--- src/rtl/fu_issue.sv ---
`default_nettype none
// ============================================================================
// Module   : fu_issue
// Purpose  : Command-side controller for the fu: 8-entry RF, operand issue with
//            writeback forwarding, result/flag capture and retire reporting.
// Revision : 1.0 - initial release
// ============================================================================
module fu_issue #(
  parameter int OPSIZE = 5,
  parameter int DSIZE  = 16,
  parameter int RADDR  = 3
) (
  input  logic              clk,
  input  logic              rst_n,
  input  logic              cmd_valid,
  output logic              cmd_ready,
  input  logic              cmd_ld,
  input  logic [OPSIZE-1:0] cmd_op,
  input  logic [RADDR-1:0]  cmd_rd,
  input  logic [RADDR-1:0]  cmd_ra,
  input  logic [RADDR-1:0]  cmd_rb,
  input  logic [DSIZE-1:0]  cmd_imm,
  output logic [OPSIZE-1:0] fu_op,
  output logic [DSIZE-1:0]  fu_data_a,
  output logic [DSIZE-1:0]  fu_data_b,
  input  logic [DSIZE-1:0]  fu_f,
  input  logic              fu_n,
  input  logic              fu_c,
  input  logic              fu_v,
  input  logic              fu_z,
  output logic              res_valid,
  output logic [RADDR-1:0]  res_rd,
  output logic [DSIZE-1:0]  res_data,
  output logic [3:0]        status,
  output logic [15:0]       ret_cnt,
  input  logic [RADDR-1:0]  dbg_addr,
  output logic [DSIZE-1:0]  dbg_data
);

  localparam int c_NREG = 1 << RADDR;

  logic              r_ready;
  logic              r_pend_v;
  logic              r_pend_ld;
  logic [RADDR-1:0]  r_pend_rd;
  logic [DSIZE-1:0]  r_pend_imm;
  logic [DSIZE-1:0]  r_rf [c_NREG];
  logic              r_res_valid;
  logic [RADDR-1:0]  r_res_rd;
  logic [DSIZE-1:0]  r_res_data;
  logic [3:0]        r_status;
  logic [15:0]       r_ret_cnt;

  logic              w_accept;
  logic [DSIZE-1:0]  w_wb_data;
  logic [DSIZE-1:0]  w_opa;
  logic [DSIZE-1:0]  w_opb;

  assign w_accept  = cmd_valid & r_ready;
  assign w_wb_data = r_pend_ld ? r_pend_imm : fu_f;

  // Operand select: r0 reads zero, then the in-flight writeback, then the RF.
  always_comb begin
    w_opa = r_rf[cmd_ra];
    w_opb = r_rf[cmd_rb];
    if (r_pend_v && (r_pend_rd == cmd_ra)) w_opa = w_wb_data;
    if (r_pend_v && (r_pend_rd == cmd_rb)) w_opb = w_wb_data;
    if (cmd_ra == '0) w_opa = '0;
    if (cmd_rb == '0) w_opb = '0;
  end

  assign fu_op     = cmd_op;
  assign fu_data_a = w_opa;
  assign fu_data_b = w_opb;

  always_ff @(posedge clk or negedge rst_n) begin
    if (!rst_n) begin
      r_ready    <= 1'b0;
      r_pend_v   <= 1'b0;
      r_pend_ld  <= 1'b0;
      r_pend_rd  <= '0;
      r_pend_imm <= '0;
    end else begin
      r_ready  <= 1'b1;
      r_pend_v <= w_accept;
      if (w_accept) begin
        r_pend_ld  <= cmd_ld;
        r_pend_rd  <= cmd_rd;
        r_pend_imm <= cmd_imm;
      end
    end
  end

  // r0 is never written so it stays at its reset value of zero.
  always_ff @(posedge clk or negedge rst_n) begin
    if (!rst_n) begin
      for (int i = 0; i < c_NREG; i++) r_rf[i] <= '0;
    end else if (r_pend_v && (r_pend_rd != '0)) begin
      r_rf[r_pend_rd] <= w_wb_data;
    end
  end

  always_ff @(posedge clk or negedge rst_n) begin
    if (!rst_n) begin
      r_res_valid <= 1'b0;
      r_res_rd    <= '0;
      r_res_data  <= '0;
      r_status    <= '0;
      r_ret_cnt   <= '0;
    end else begin
      r_res_valid <= r_pend_v;
      if (r_pend_v) begin
        r_res_rd   <= r_pend_rd;
        r_res_data <= w_wb_data;
        r_ret_cnt  <= r_ret_cnt + 16'd1;
        if (!r_pend_ld) r_status <= {fu_n, fu_c, fu_v, fu_z};
      end
    end
  end

  assign cmd_ready = r_ready;
  assign res_valid = r_res_valid;
  assign res_rd    = r_res_rd;
  assign res_data  = r_res_data;
  assign status    = r_status;
  assign ret_cnt   = r_ret_cnt;
  assign dbg_data  = (dbg_addr == '0) ? '0 : r_rf[dbg_addr];

endmodule
`default_nettype wire

--- config.mk ---
export PLATFORM = asap7
export DESIGN_NAME = fu_issue
export DESIGN_NICKNAME = d
export VERILOG_FILES = /design/src/rtl/fu_issue.sv
export SDC_FILE = /design/constraint.sdc
export NUM_CORES = 1
export LEC_CHECK = 0
export BUFFER_PORTS_ARGS = -buffer_cell BUFx4_ASAP7_75t_R
export CAP_MARGIN = 40
export CORE_MARGIN = 1
export CORE_UTILIZATION = 60
export CORNER = TC
export DETAILED_ROUTE_END_ITERATION = 12
export GPL_TIMING_DRIVEN = 0
export PLACE_DENSITY_LB_ADDON = 0.15
export SLEW_MARGIN = 40
export SYNTH_ARGS = -nofsm -noshare
export SYNTH_HDL_FRONTEND = slang
export SYNTH_SLANG_ARGS = --single-unit
export TNS_END_PERCENT = 5
--- constraint.sdc ---
# times in ps, capacitances in fF
create_clock -name clk -period 450 [get_ports clk]
set_input_delay 45 -clock clk [delete_from_list [all_inputs] [get_ports clk]]
set_output_delay 45 -clock clk [all_outputs]
set_load 2 [all_outputs]
# [Word level (Yosys, flattened, before mapping)]
# Index checks and enable logic that the tools add are counted.
[totals] wordCells=59 ram_bits=0 latchBits=0 output_inout_bits=94 input_bits=57 register_bits=190 mem_count=0 mem_bits_ro=0
[classes] eq_ne=2 n_shift=0 n_mul=0 div_mod_pow=0 addsub=1 bitwise=6 order_cmp=5 n_reduce_logical=9 mux=18
[ops] operator="16-bit two-way mux" n=13
[ops] operator="16-bit binary-select mux with 3-bit select" n=3
[ops] operator="128-bit bitwise mux" n=1
[ops] operator="16-bit demux with 3-bit select" n=1
[ops] operator="16-bit by 1-bit adder with 16-bit output (second input constant)" n=1
[ops] operator="4-bit >= comparator (second input constant)" n=4
[ops] operator="3-bit NOT with 4-bit output" n=4
[ops] operator="3-bit logical NOT" n=3
[ops] operator="3-bit == test" n=2
[ops] operator="1-bit logical AND" n=4
[ops] operator="4-bit by 1-bit less-than comparator with 1-bit output (second input constant)" n=1
[ops] operator="3-bit nonzero test" n=1
[ops] operator="2-bit AND reduction" n=1
[ops] operator="1-bit AND" n=1
[ops] operator="1-bit NOT" n=1

# [Depth between registers and ports, before layout]
# Gate-level depths: netlist of run 1.
[depth] ltp_word=6 depth_mapped=7 mapped_depth_nobuf=5

# [Worst setup path after synthesis of run 1]
# OpenSTA, ideal clock, no wires.
[synth_path] path_type="reg2out" start="register r_pend_rd[1]" end="output fu_data_b[10]" arrival_ps=296.5 required_time_ps=405.0 stages_incl_launch_ff=8 path_buffers=2 setup_slack_ps=108.5 path_cell_list="DFFASRHQNx1 > BUFx2 > XNOR2x2 > OR4x1 > NAND2x1 > BUFx2 > OR3x1 > OA211x2"
[synth_via] elab_chain_cells=4
[synth_rtl] item="from (decl)" line_no="45" rtl="logic [RADDR-1:0] r_pend_rd;"
[synth_rtl] item="from (signal assigned)" line_no="88" rtl="r_pend_rd <= cmd_rd;"
[synth_rtl] item="3-bit == test" line_no="67" rtl="if (r_pend_v && (r_pend_rd == cmd_rb)) w_opb = w_wb_data;"
[synth_rtl] item="1-bit logical AND" line_no="67"
[synth_rtl] item="16-bit two-way mux" line_no="67"
[synth_rtl] item="16-bit two-way mux" line_no="69" rtl="if (cmd_rb == '0) w_opb = '0;"
[synth_rtl] item="to (decl)" line_no="25" rtl="output logic [DSIZE-1:0] fu_data_b,"
# No other way between the ends.

# [Worst setup path after layout of run 1]
[layout_path] start="register r_pend_rd[1]" end="output fu_data_b[8]"
# The elaborated chain is that of the path after synthesis.

==> results_dict.tcl, run 1 <==
set metrics [dict create \
    design.die.area_um2 349.3 \
    core_um2 273.9 \
    seq_area_um2 65.96 \
    grt_usage 0.1666 \
    multiInputGateArea_um2 86.47 \
    drc 0 \
    nFillCells 1390 \
    yosys_warnings 1 \
    seq_area_frac_synth 0.3946 \
    hp-start "cmd_imm[4]" \
    p_per_area_nw_per_um2 11060 \
    grt_max_degree 68 \
    antenna_cells 0 \
    grt_pass1_wl_um 7125 \
    synth_area_per_cell_um2 0.1286 \
    worst_pin_slew_ps 159.2 \
    critical_path.max_stage_delay_ps 72 \
    fin_crit_sh 1.012 \
    crit_top_cell "BUFx6f" \
    wl_per_cell_um 2.697 \
    cts_buffer_depth 2 \
    startpoint_type "flip-flop" \
    hold_slack_ps 5.473 \
    gp_congestion 0.6588 \
    wl_um 4922 \
    path_class "flip-flop to output pin" \
    finalClockSkew_ps 8.449 \
    drt_iter0_drc 534 \
    mostFrequentLayoutCell "NAND2x1" \
    post-dp-hpwl_um 3509 \
    syn_to_final_growth_pct 21.90 \
    worstPathCellList "BUFx6f > XNOR2x2 > OR4x2 > NAND2x2 > BUFx6f > OR3x1 > OA211x2 > BUFx4" \
    die_w_um 18.69 \
    vias_per_cell 7.948 \
    tritoncts "built" \
    vias 14510 \
    netlist_area_um2 167.1 \
    cp.buffers_inverters 3 \
    port_buffers 138 \
    synthCells 1300 \
    top_layer "M5" \
    rows 61 \
    violations "negative setup slack" \
    synth-simple-area-share 0.2119 \
    critPathArrivalTime_ps 410 \
    timing.slew.headroom 0.5025 \
    ioPinCount 151 \
    synth_cell_type_count 23 \
    synth-adder-area-share 0 \
    dpl.cell_count 1736 \
    synth-compound-area-share 0.2855 \
    r2r_start "r_pend_v" \
    clock_latency_ps 90 \
    fmax_mhz 2196 \
    m2_length_um 1452 \
    finalSetupViolCount 14 \
    path_max_fanout 6 \
    wl_m4_um 842 \
    die_h_um 18.69 \
    cts.sinks 174 \
    stdcell_count 1825 \
    cp_top_family "simple AND/OR/NAND/NOR gates" \
    ys_seq_elements 174 \
    start_util 0.6102 \
    p_leak_uw 0.1431 \
    synth_xor_area_frac 0.01858 \
    worstPathRequired_ps 405 \
    htreeDepth 4 \
    synth_comb_area_leader "compound AO/OA/AOI/OAI gates" \
    setup_tns_ps -43.05 \
    ir_drop_mv 8.649 \
    drtPass1Iterations 6 \
    startpoint "r_pend_rd[1]" \
    hold_class "input pin to flip-flop" \
    critical-path-slowest-cell "DFFASRHQNx1" \
    rsz0062_at_grt "yes" \
    drive_above_1_share 0.4081 \
    drv_slew 0 \
    drtAntennaViolNets 0 \
    mostFrequentLayoutCells "263 x NAND2x1, 175 x TIEHIx1, 174 x DFFASRHQNx1" \
    drv_cap 0 \
    grt_pass1_vias 12650 \
    cts-buffers-inserted 17 \
    endpoint_kind "output pin" \
    detailroute.wirelength.m3_um 2501 \
    hold_viol 0 \
    status "finished, violations left" \
    overflow 0 \
    fin_nets 1747 \
    min_period_ps 455.4 \
    clockRootBuffer "BUFx4" \
    clkSlewWorstSetupHoldPaths_ps 22 \
    finalWorstSetupSlack_ps -5.374 \
]
-- cell families (layout without fill, tap and decap cells) --
group,count (synthesis),after routing
compound gates,448,448
xor+xnor,19,19
flops,174,174
buf+inv,256,485
simple gates,402,402
other cells,1,175
-- layout make-up --
cell class              instances  area share
multi-input cells             869      0.4244
flip-flops and latches        174      0.3237
repair buffers                197     0.09853
plain buffers                 124     0.04630
tie cells                     175     0.03757
inverters                     132     0.02834
clock buffers                  24     0.02032
well taps                     122     0.01746
clock inverters                 8    0.003363
-- metrics by stage --
step / utilization / cell area, um2 / power, uW / setup WS (ps)
global placement: 0.7024 / 192.4 / 1833 / 53.41
finish: 0.7438 / 203.8 / 2254 / -5.374
global route: 0.7438 / 203.8 / 2305 / -12.69
floorplan: - / 174.8 / 1614 / 108.5
CTS: 0.7355 / 201.5 / 2217 / 0.9748
detailed placement: 0.7058 / 193.3 / 1849 / 46.61
-- path summary, 6_finish.rpt --
| kind | end | slack [ps] | cells past startpoint |
|---|---|---|---|
| setup / recovery | fu_data_b[8] | -5 | 8 |
| hold / removal | r_pend_imm[4] | 5 | 3 |
| setup reg to reg | ret_cnt[12] | 104 | 7 |
| min in group asynchronous | res_rd[1] | 6 | 4 |
| max in group asynchronous | r_rf[34] | 370 | 4 |
| hold reg to reg | ret_cnt[15] | 66 | 2 |
-- worst reg2reg max path: cells and delay by family, from the launching register on --
family                 cells  stage delay (ps)
AND/OR/NAND/NOR            4              195
flip-flops                 1               62
buffers and inverters      2               52
XOR/XNOR                   1               14
-- synth_stat cells --
cell type | n | area (um2)
BUFx3 | 1 | 0.08748
XNOR2x2 | 11 | 1.764
XOR2x2 | 4 | 0.6415
OR2x2 | 1 | 0.08748
BUFx6f | 1 | 0.1458
OA211x2 | 146 | 17.03
OR4x1 | 11 | 1.123
INVx1 | 132 | 5.774
AO221x1 | 30 | 4.374
NAND2x1 | 264 | 23.09
AO21x1 | 103 | 9.010
TIEHIx1 | 1 | 0.04374
DFFASRHQNx1 | 174 | 65.96
OR3x1 | 60 | 5.249
OAI21x1 | 4 | 0.4666
AND4x1 | 1 | 0.1021
XNOR2x1 | 4 | 0.6998
NOR2x1 | 52 | 4.549
AND2x2 | 10 | 0.8748
OA21x2 | 165 | 16.84
NOR3x1 | 1 | 0.1604
BUFx2 | 122 | 8.894
AND3x1 | 2 | 0.1750
-- report_power, final --
part / internal (uW) / switching [uW]
Clock: 193 / 176
Combinational: 573 / 428
Sequential: 670 / 215
-- sequential cells by signal (all words and copies together), names as in the netlist --
register / count
r_rf: 112
r_pend_imm: 16
res_data: 16
ret_cnt: 16
status: 4
r_pend_rd: 3
res_rd: 3
cmd_ready: 1
r_pend_ld: 1
r_pend_v: 1
res_valid: 1
-- what timing repair did --
item                                    in CTS  in global routing
endpoints found under the hold margin       69                  7
gates cloned                                 0                  1
hold buffers                                42                  7
endpoints found under the setup margin      16                 26
gates resized for setup                      8                 41
setup buffers                                1                  6
pin swaps                                    2                 23
-- metal layers --
| metal | vias to the layer above | global-route usage |
|---|---|---|
| M7 | - | 0 |
| M6 | 0 | 0 |
| M5 | 0 | 0.03382 |
| M4 | 156 | 0.05652 |
| M3 | 1515 | 0.3483 |
| M2 | 7840 | 0.3775 |
| M1 | 4995 | - |
Power figures use the tool's default switching activity.
==> run 2, diff against run 1 <==
--- a/config.mk
+++ b/config.mk
@@ -12,6 +12,7 @@
 export CORNER = TC
 export DETAILED_ROUTE_END_ITERATION = 12
 export GPL_TIMING_DRIVEN = 0
+export MAX_ROUTING_LAYER = M5
 export PLACE_DENSITY_LB_ADDON = 0.15
 export SLEW_MARGIN = 40
 export SYNTH_ARGS = -nofsm -noshare
==> constraint.sdc (replaced) <==
# times in ps, capacitances in fF
create_clock -name clk -period 450 [get_ports clk]
set_input_delay 45 -clock clk [delete_from_list [all_inputs] [get_ports clk]]
set_output_delay 45 -clock clk [all_outputs]
set_load 5 [all_outputs]
==> results_dict.tcl, run 2 (same netlist as run 1, synthesis figures left out) <==
set metrics [dict create \
    status "complete, no violations" \
    drive_above_1_share 0.4089 \
    gp_congestion 0.7444 \
    hold_slack_ps 5.954 \
    path_class "flip-flop to output pin" \
    m2_length_um 1478 \
    vias_per_cell 7.856 \
    fin_nets 1751 \
    hold_class "input pin to flip-flop" \
    timing.slew.headroom 0.5160 \
    worst_pin_slew_ps 154.9 \
    mostFrequentLayoutCell "NAND2x1" \
    p_per_area_nw_per_um2 11330 \
    wl_um 4866 \
    drt_iter0_drc 494 \
    mostFrequentLayoutCells "263 x NAND2x1, 175 x TIEHIx1, 174 x DFFASRHQNx1" \
    clkSlewWorstSetupHoldPaths_ps 20 \
    drtPass1Iterations 4 \
    tritoncts "built" \
    worstPathRequired_ps 405 \
    die_h_um 18.69 \
    clock_latency_ps 88 \
    drv_slew 0 \
    rows 61 \
    post-dp-hpwl_um 3509 \
    finalSetupViolCount 0 \
    port_buffers 138 \
    cts-buffers-inserted 17 \
    design.die.area_um2 349.3 \
    drc 0 \
    drtAntennaViolNets 0 \
    grt_usage 0.2165 \
    overflow 0 \
    startpoint_type "flip-flop" \
    setup_tns_ps 0 \
    htreeDepth 4 \
    grt_pass1_vias 12630 \
    finalClockSkew_ps 7.337 \
    clockRootBuffer "BUFx4" \
    reg2reg_slack_ps 105 \
    die_w_um 18.69 \
    wl_per_cell_um 2.660 \
    vias 14370 \
    wl_m4_um 792 \
    grt_pass1_wl_um 7092 \
    detailroute.wirelength.m3_um 2489 \
    largest_reg_flops 112 \
    critPathArrivalTime_ps 398 \
    cts.sinks 174 \
    core_um2 273.9 \
    top_register "r_rf" \
    hold_viol 0 \
    min_period_ps 442.7 \
    start_util 0.6102 \
    path_max_fanout 10 \
    rsz0062_at_grt "no" \
    fmax_mhz 2259 \
    drv_cap 0 \
    antenna_cells 0 \
    ioPinCount 151 \
    syn_to_final_growth_pct 21.69 \
    fin_crit_sh 0.9838 \
    p_leak_uw 0.1420 \
    cts_buffer_depth 2 \
    grt_max_degree 68 \
    endpoint_kind "output pin" \
    ir_drop_mv 8.651 \
]
==> run 2: cell types whose count changed in the layout (fill, tap and decap cells not counted), sizes merged <==
cell / change
BUF: +4
==> run 2: what timing repair did <==
action                                  in CTS  in global routing
cloned                                       0                  0
hold endpoints to repair                    69                  7
setup buffers                                1                 10
pin swaps                                    2                  3
gates resized for setup                     11                  7
hold buffers                                43                  7
endpoints found under the setup margin      16                 26
==> run 2: cell type report <==
| class | instances | area (um2) |
|---|---|---|
| Buffer | 124 | 9.492 |
| Clock buffer | 24 | 4.141 |
| Clock inverter | 8 | 0.6853 |
| Fill cell | 1372 | 70.52 |
| Inverter | 132 | 5.774 |
| Multi-Input combinational cell | 869 | 86.46 |
| Sequential cell | 174 | 65.96 |
| Tap cell | 122 | 3.558 |
| Tie cell | 175 | 7.655 |
| Timing Repair Buffer | 201 | 19.68 |
==> run 2: where the power goes <==
group          switching (uW)  leakage, uW  internal, uW
clock network             173      0.00678           193
logic                     485        0.104           571
registers                 214       0.0308           670
total                     872        0.142          1430
==> run 2: final timing paths <==
path,startpoint,endpoint,cells past startpoint
max,r_pend_v,fu_data_b[5],8
min,cmd_imm[6],r_pend_imm[6],3
max reg2reg,r_pend_v,ret_cnt[12],7
min reg2reg,ret_cnt[15],ret_cnt[15],2
max in group asynchronous,rst_n,r_rf[34],4
min in group asynchronous,rst_n,res_rd[1],4
==> run 2: worst max-delay path, stage by stage, from the launching register on <==
cell and delay, ps:
DFFASRHQNx1 62, BUFx6f 26, INVx1 30, AND4x2 55
BUFx4f 30, AO221x1 24, AO21x1 20, OA211x2 28
BUFx4 30
==> run 2: routing by layer <==
metal | share of wire | track usage | vias to the layer above
M4 | 0.16 | 0.05301 | 117
M5 | 0.022 | 0.03111 | 0
M3 | 0.51 | 0.3479 | 1477
M1 | - | - | 5004
M2 | 0.30 | 0.3781 | 7770
M6 | 0 | - | 0
M7 | 0 | - | -
==> run 2: stage by stage <==
step / worst slack, ps / util / cells / power (uW) / cell area [um2]
6_report: 7.295 / 0.7425 / 1829 / 2305 / 203.4
5_1_grt: 0.3650 / 0.7425 / 1829 / 2358 / 203.4
4_1_cts: 3.084 / 0.7363 / 1812 / 2279 / 201.7
3_5_place_dp: 42.36 / 0.7058 / 1736 / 1910 / 193.3
3_3_place_gp: 49.21 / 0.7024 / 1734 / 1895 / 192.4
2_1_floorplan: 100.9 / - / 1474 / 1676 / 174.8
==> run 3, diff against run 2 <==
--- a/config.mk
+++ b/config.mk
@@ -8,7 +8,7 @@
 export BUFFER_PORTS_ARGS = -buffer_cell BUFx4_ASAP7_75t_R
 export CAP_MARGIN = 40
 export CORE_MARGIN = 1
-export CORE_UTILIZATION = 60
+export CORE_UTILIZATION = 40
 export CORNER = TC
 export DETAILED_ROUTE_END_ITERATION = 12
 export GPL_TIMING_DRIVEN = 0
==> results_dict.tcl, run 3 (same netlist as run 1, synthesis figures left out) <==
set metrics [dict create \
    startpoint_type "flip-flop" \
    status "complete, no violations" \
    p_comb_frac 0.456 \
    critPathArrivalTime_ps 400 \
    pwr-share-clk 0.168 \
    wl_um 5334 \
    fin_area_um2 206.7 \
    finalSetupViolCount 0 \
    drv_cap 0 \
    finalClockSkew_ps 7.568 \
    vias 14290 \
    grt_max_degree 74 \
    nFillCells 2254 \
    htreeDepth 4 \
    p_per_area_nw_per_um2 11340 \
    cts.sinks 174 \
    ir_drop_mv 4.177 \
    design.die.area_um2 503.6 \
    mostFrequentLayoutCells "263 x NAND2x1, 175 x TIEHIx1, 174 x DFFASRHQNx1" \
    wl_per_cell_um 2.871 \
    final_util 0.5001 \
    grt_usage 0.1647 \
    die_h_um 22.44 \
    tritoncts "built" \
    die_w_um 22.44 \
    grt_pass1_wl_um 7610 \
    drtAntennaViolNets 0 \
    drt_iter0_drc 573 \
    clkSlewWorstSetupHoldPaths_ps 19 \
    drtPass1Iterations 6 \
    grt_pass1_vias 12260 \
    r2r_cells 7 \
    drc 0 \
    placed_cell_area_um2 194.2 \
    rsz0062_at_grt "yes" \
    vias_per_cell 7.688 \
    fin_nets 1752 \
    worstPathRequired_ps 405 \
    post-dp-hpwl_um 3902 \
    clock_latency_ps 94 \
    drv_slew 0 \
    gp_congestion 0.7228 \
    antenna_cells 0 \
    mostFrequentLayoutCell "NAND2x1" \
    p_leak_uw 0.1446 \
    intPower_uw 1435 \
    hold_class "input pin to asynchronous set/reset pin" \
    hold_viol 0 \
    hold_slack_ps 2.561 \
    path_class "flip-flop to output pin" \
    ioPinCount 151 \
    rows 75 \
    min_period_ps 444.9 \
    largest_reg_flops 112 \
    reg2reg_slack_ps 109 \
    path_max_fanout 6 \
    core_um2 413.3 \
    fin_crit_sh 0.9887 \
    endpoint_kind "output pin" \
    clockRootBuffer "BUFx4" \
    overflow 0 \
    timing.slew.headroom 0.4771 \
    top_register "r_rf" \
    syn_to_final_growth_pct 23.67 \
    pwr-share-seq 0.376 \
    port_buffers 138 \
    sw_frac_of_total 0.3877 \
    fmax_mhz 2248 \
    start_util 0.4044 \
    cts-buffers-inserted 17 \
    worst_pin_slew_ps 167.3 \
    cts_buffer_depth 2 \
    power.switching_uw 908.7 \
    drive_above_1_share 0.4104 \
]
## run 3: cell count changes in the layout (fill, tap and decap cells not counted), moves of 2 or more
cell / change
BUFx6f: +20
BUFx4: -16
BUFx3: -4
CKINVDCx5p33: +3
BUFx2: -2
CKINVDCx10: +2
## run 3: what timing repair did
| action | CTS | global route |
|---|---|---|
| endpoints found under the hold margin | 126 | 1 |
| pin swaps | 2 | 9 |
| hold buffers | 51 | 1 |
| endpoints found under the setup margin | 26 | 32 |
| setup buffers | 3 | 6 |
| gates resized for setup | 19 | 41 |
| cloned | 0 | 2 |
## run 3: worst paths after layout
path,to,start
worst max-delay path,fu_data_b[4],r_pend_rd[2]
worst min-delay path,r_rf[111],rst_n
worst max register to register,ret_cnt[12],r_pend_v
worst min register to register,ret_cnt[15],ret_cnt[15]
max in group asynchronous,r_rf[100],rst_n
min in group clk,r_pend_imm[3],cmd_imm[3]
## run 3: routing by layer
metal,vias to the layer above,share of wire,wire [um],GRT usage
M1,5005,-,-,-
M2,8110,0.39,2082,0.3083
M3,1063,0.46,2479,0.2383
M4,107,0.12,630,0.04478
M5,0,0.026,140,0.03062
M6,0,0,0,-
M7,-,0,0,-
## run 3: metrics by stage
stage	setup TNS (ps)	total power, uW	std cells	worst slack (ps)
final	0	2344	1858	5.066
after floorplan	0	1676	1474	100.9
after global routing	-63.76	2418	1858	-8.126
after detailed placement	0	1923	1764	42.97
after global placement	0	1916	1762	41.45
after CTS	-1.126	2328	1849	-0.7344
## run 3: critical path, stage by stage (launching register included)
cell         delay (ps)
DFFASRHQNx1          60
BUFx6f               23
XNOR2x2              35
OR4x2                58
NAND2x2              27
BUFx6f               25
OR3x1                18
OA211x2              32
BUFx6f               22
## run 3: power by group through the flow
stage	registers [uW]	clock network [uW]	logic, uW
after floorplan	852	0	823
after global placement	890	0	1030
after detailed placement	888	0	1040
after CTS	879	398	1050
after global routing	892	415	1110
final	880	394	1070
## run 3: final cells by class
class | count | area, um2 | share of cell area
multi-input combinational | 869 | 86.47 | 0.4183
sequential | 174 | 65.96 | 0.3191
timing repair buffer | 203 | 20.69 | 0.1001
buffer | 123 | 9.477 | 0.04585
tie | 175 | 7.655 | 0.03703
inverter | 132 | 5.788 | 0.02800
tap | 150 | 4.374 | 0.02116
clock buffer | 19 | 3.645 | 0.01763
clock inverter | 13 | 2.654 | 0.01284
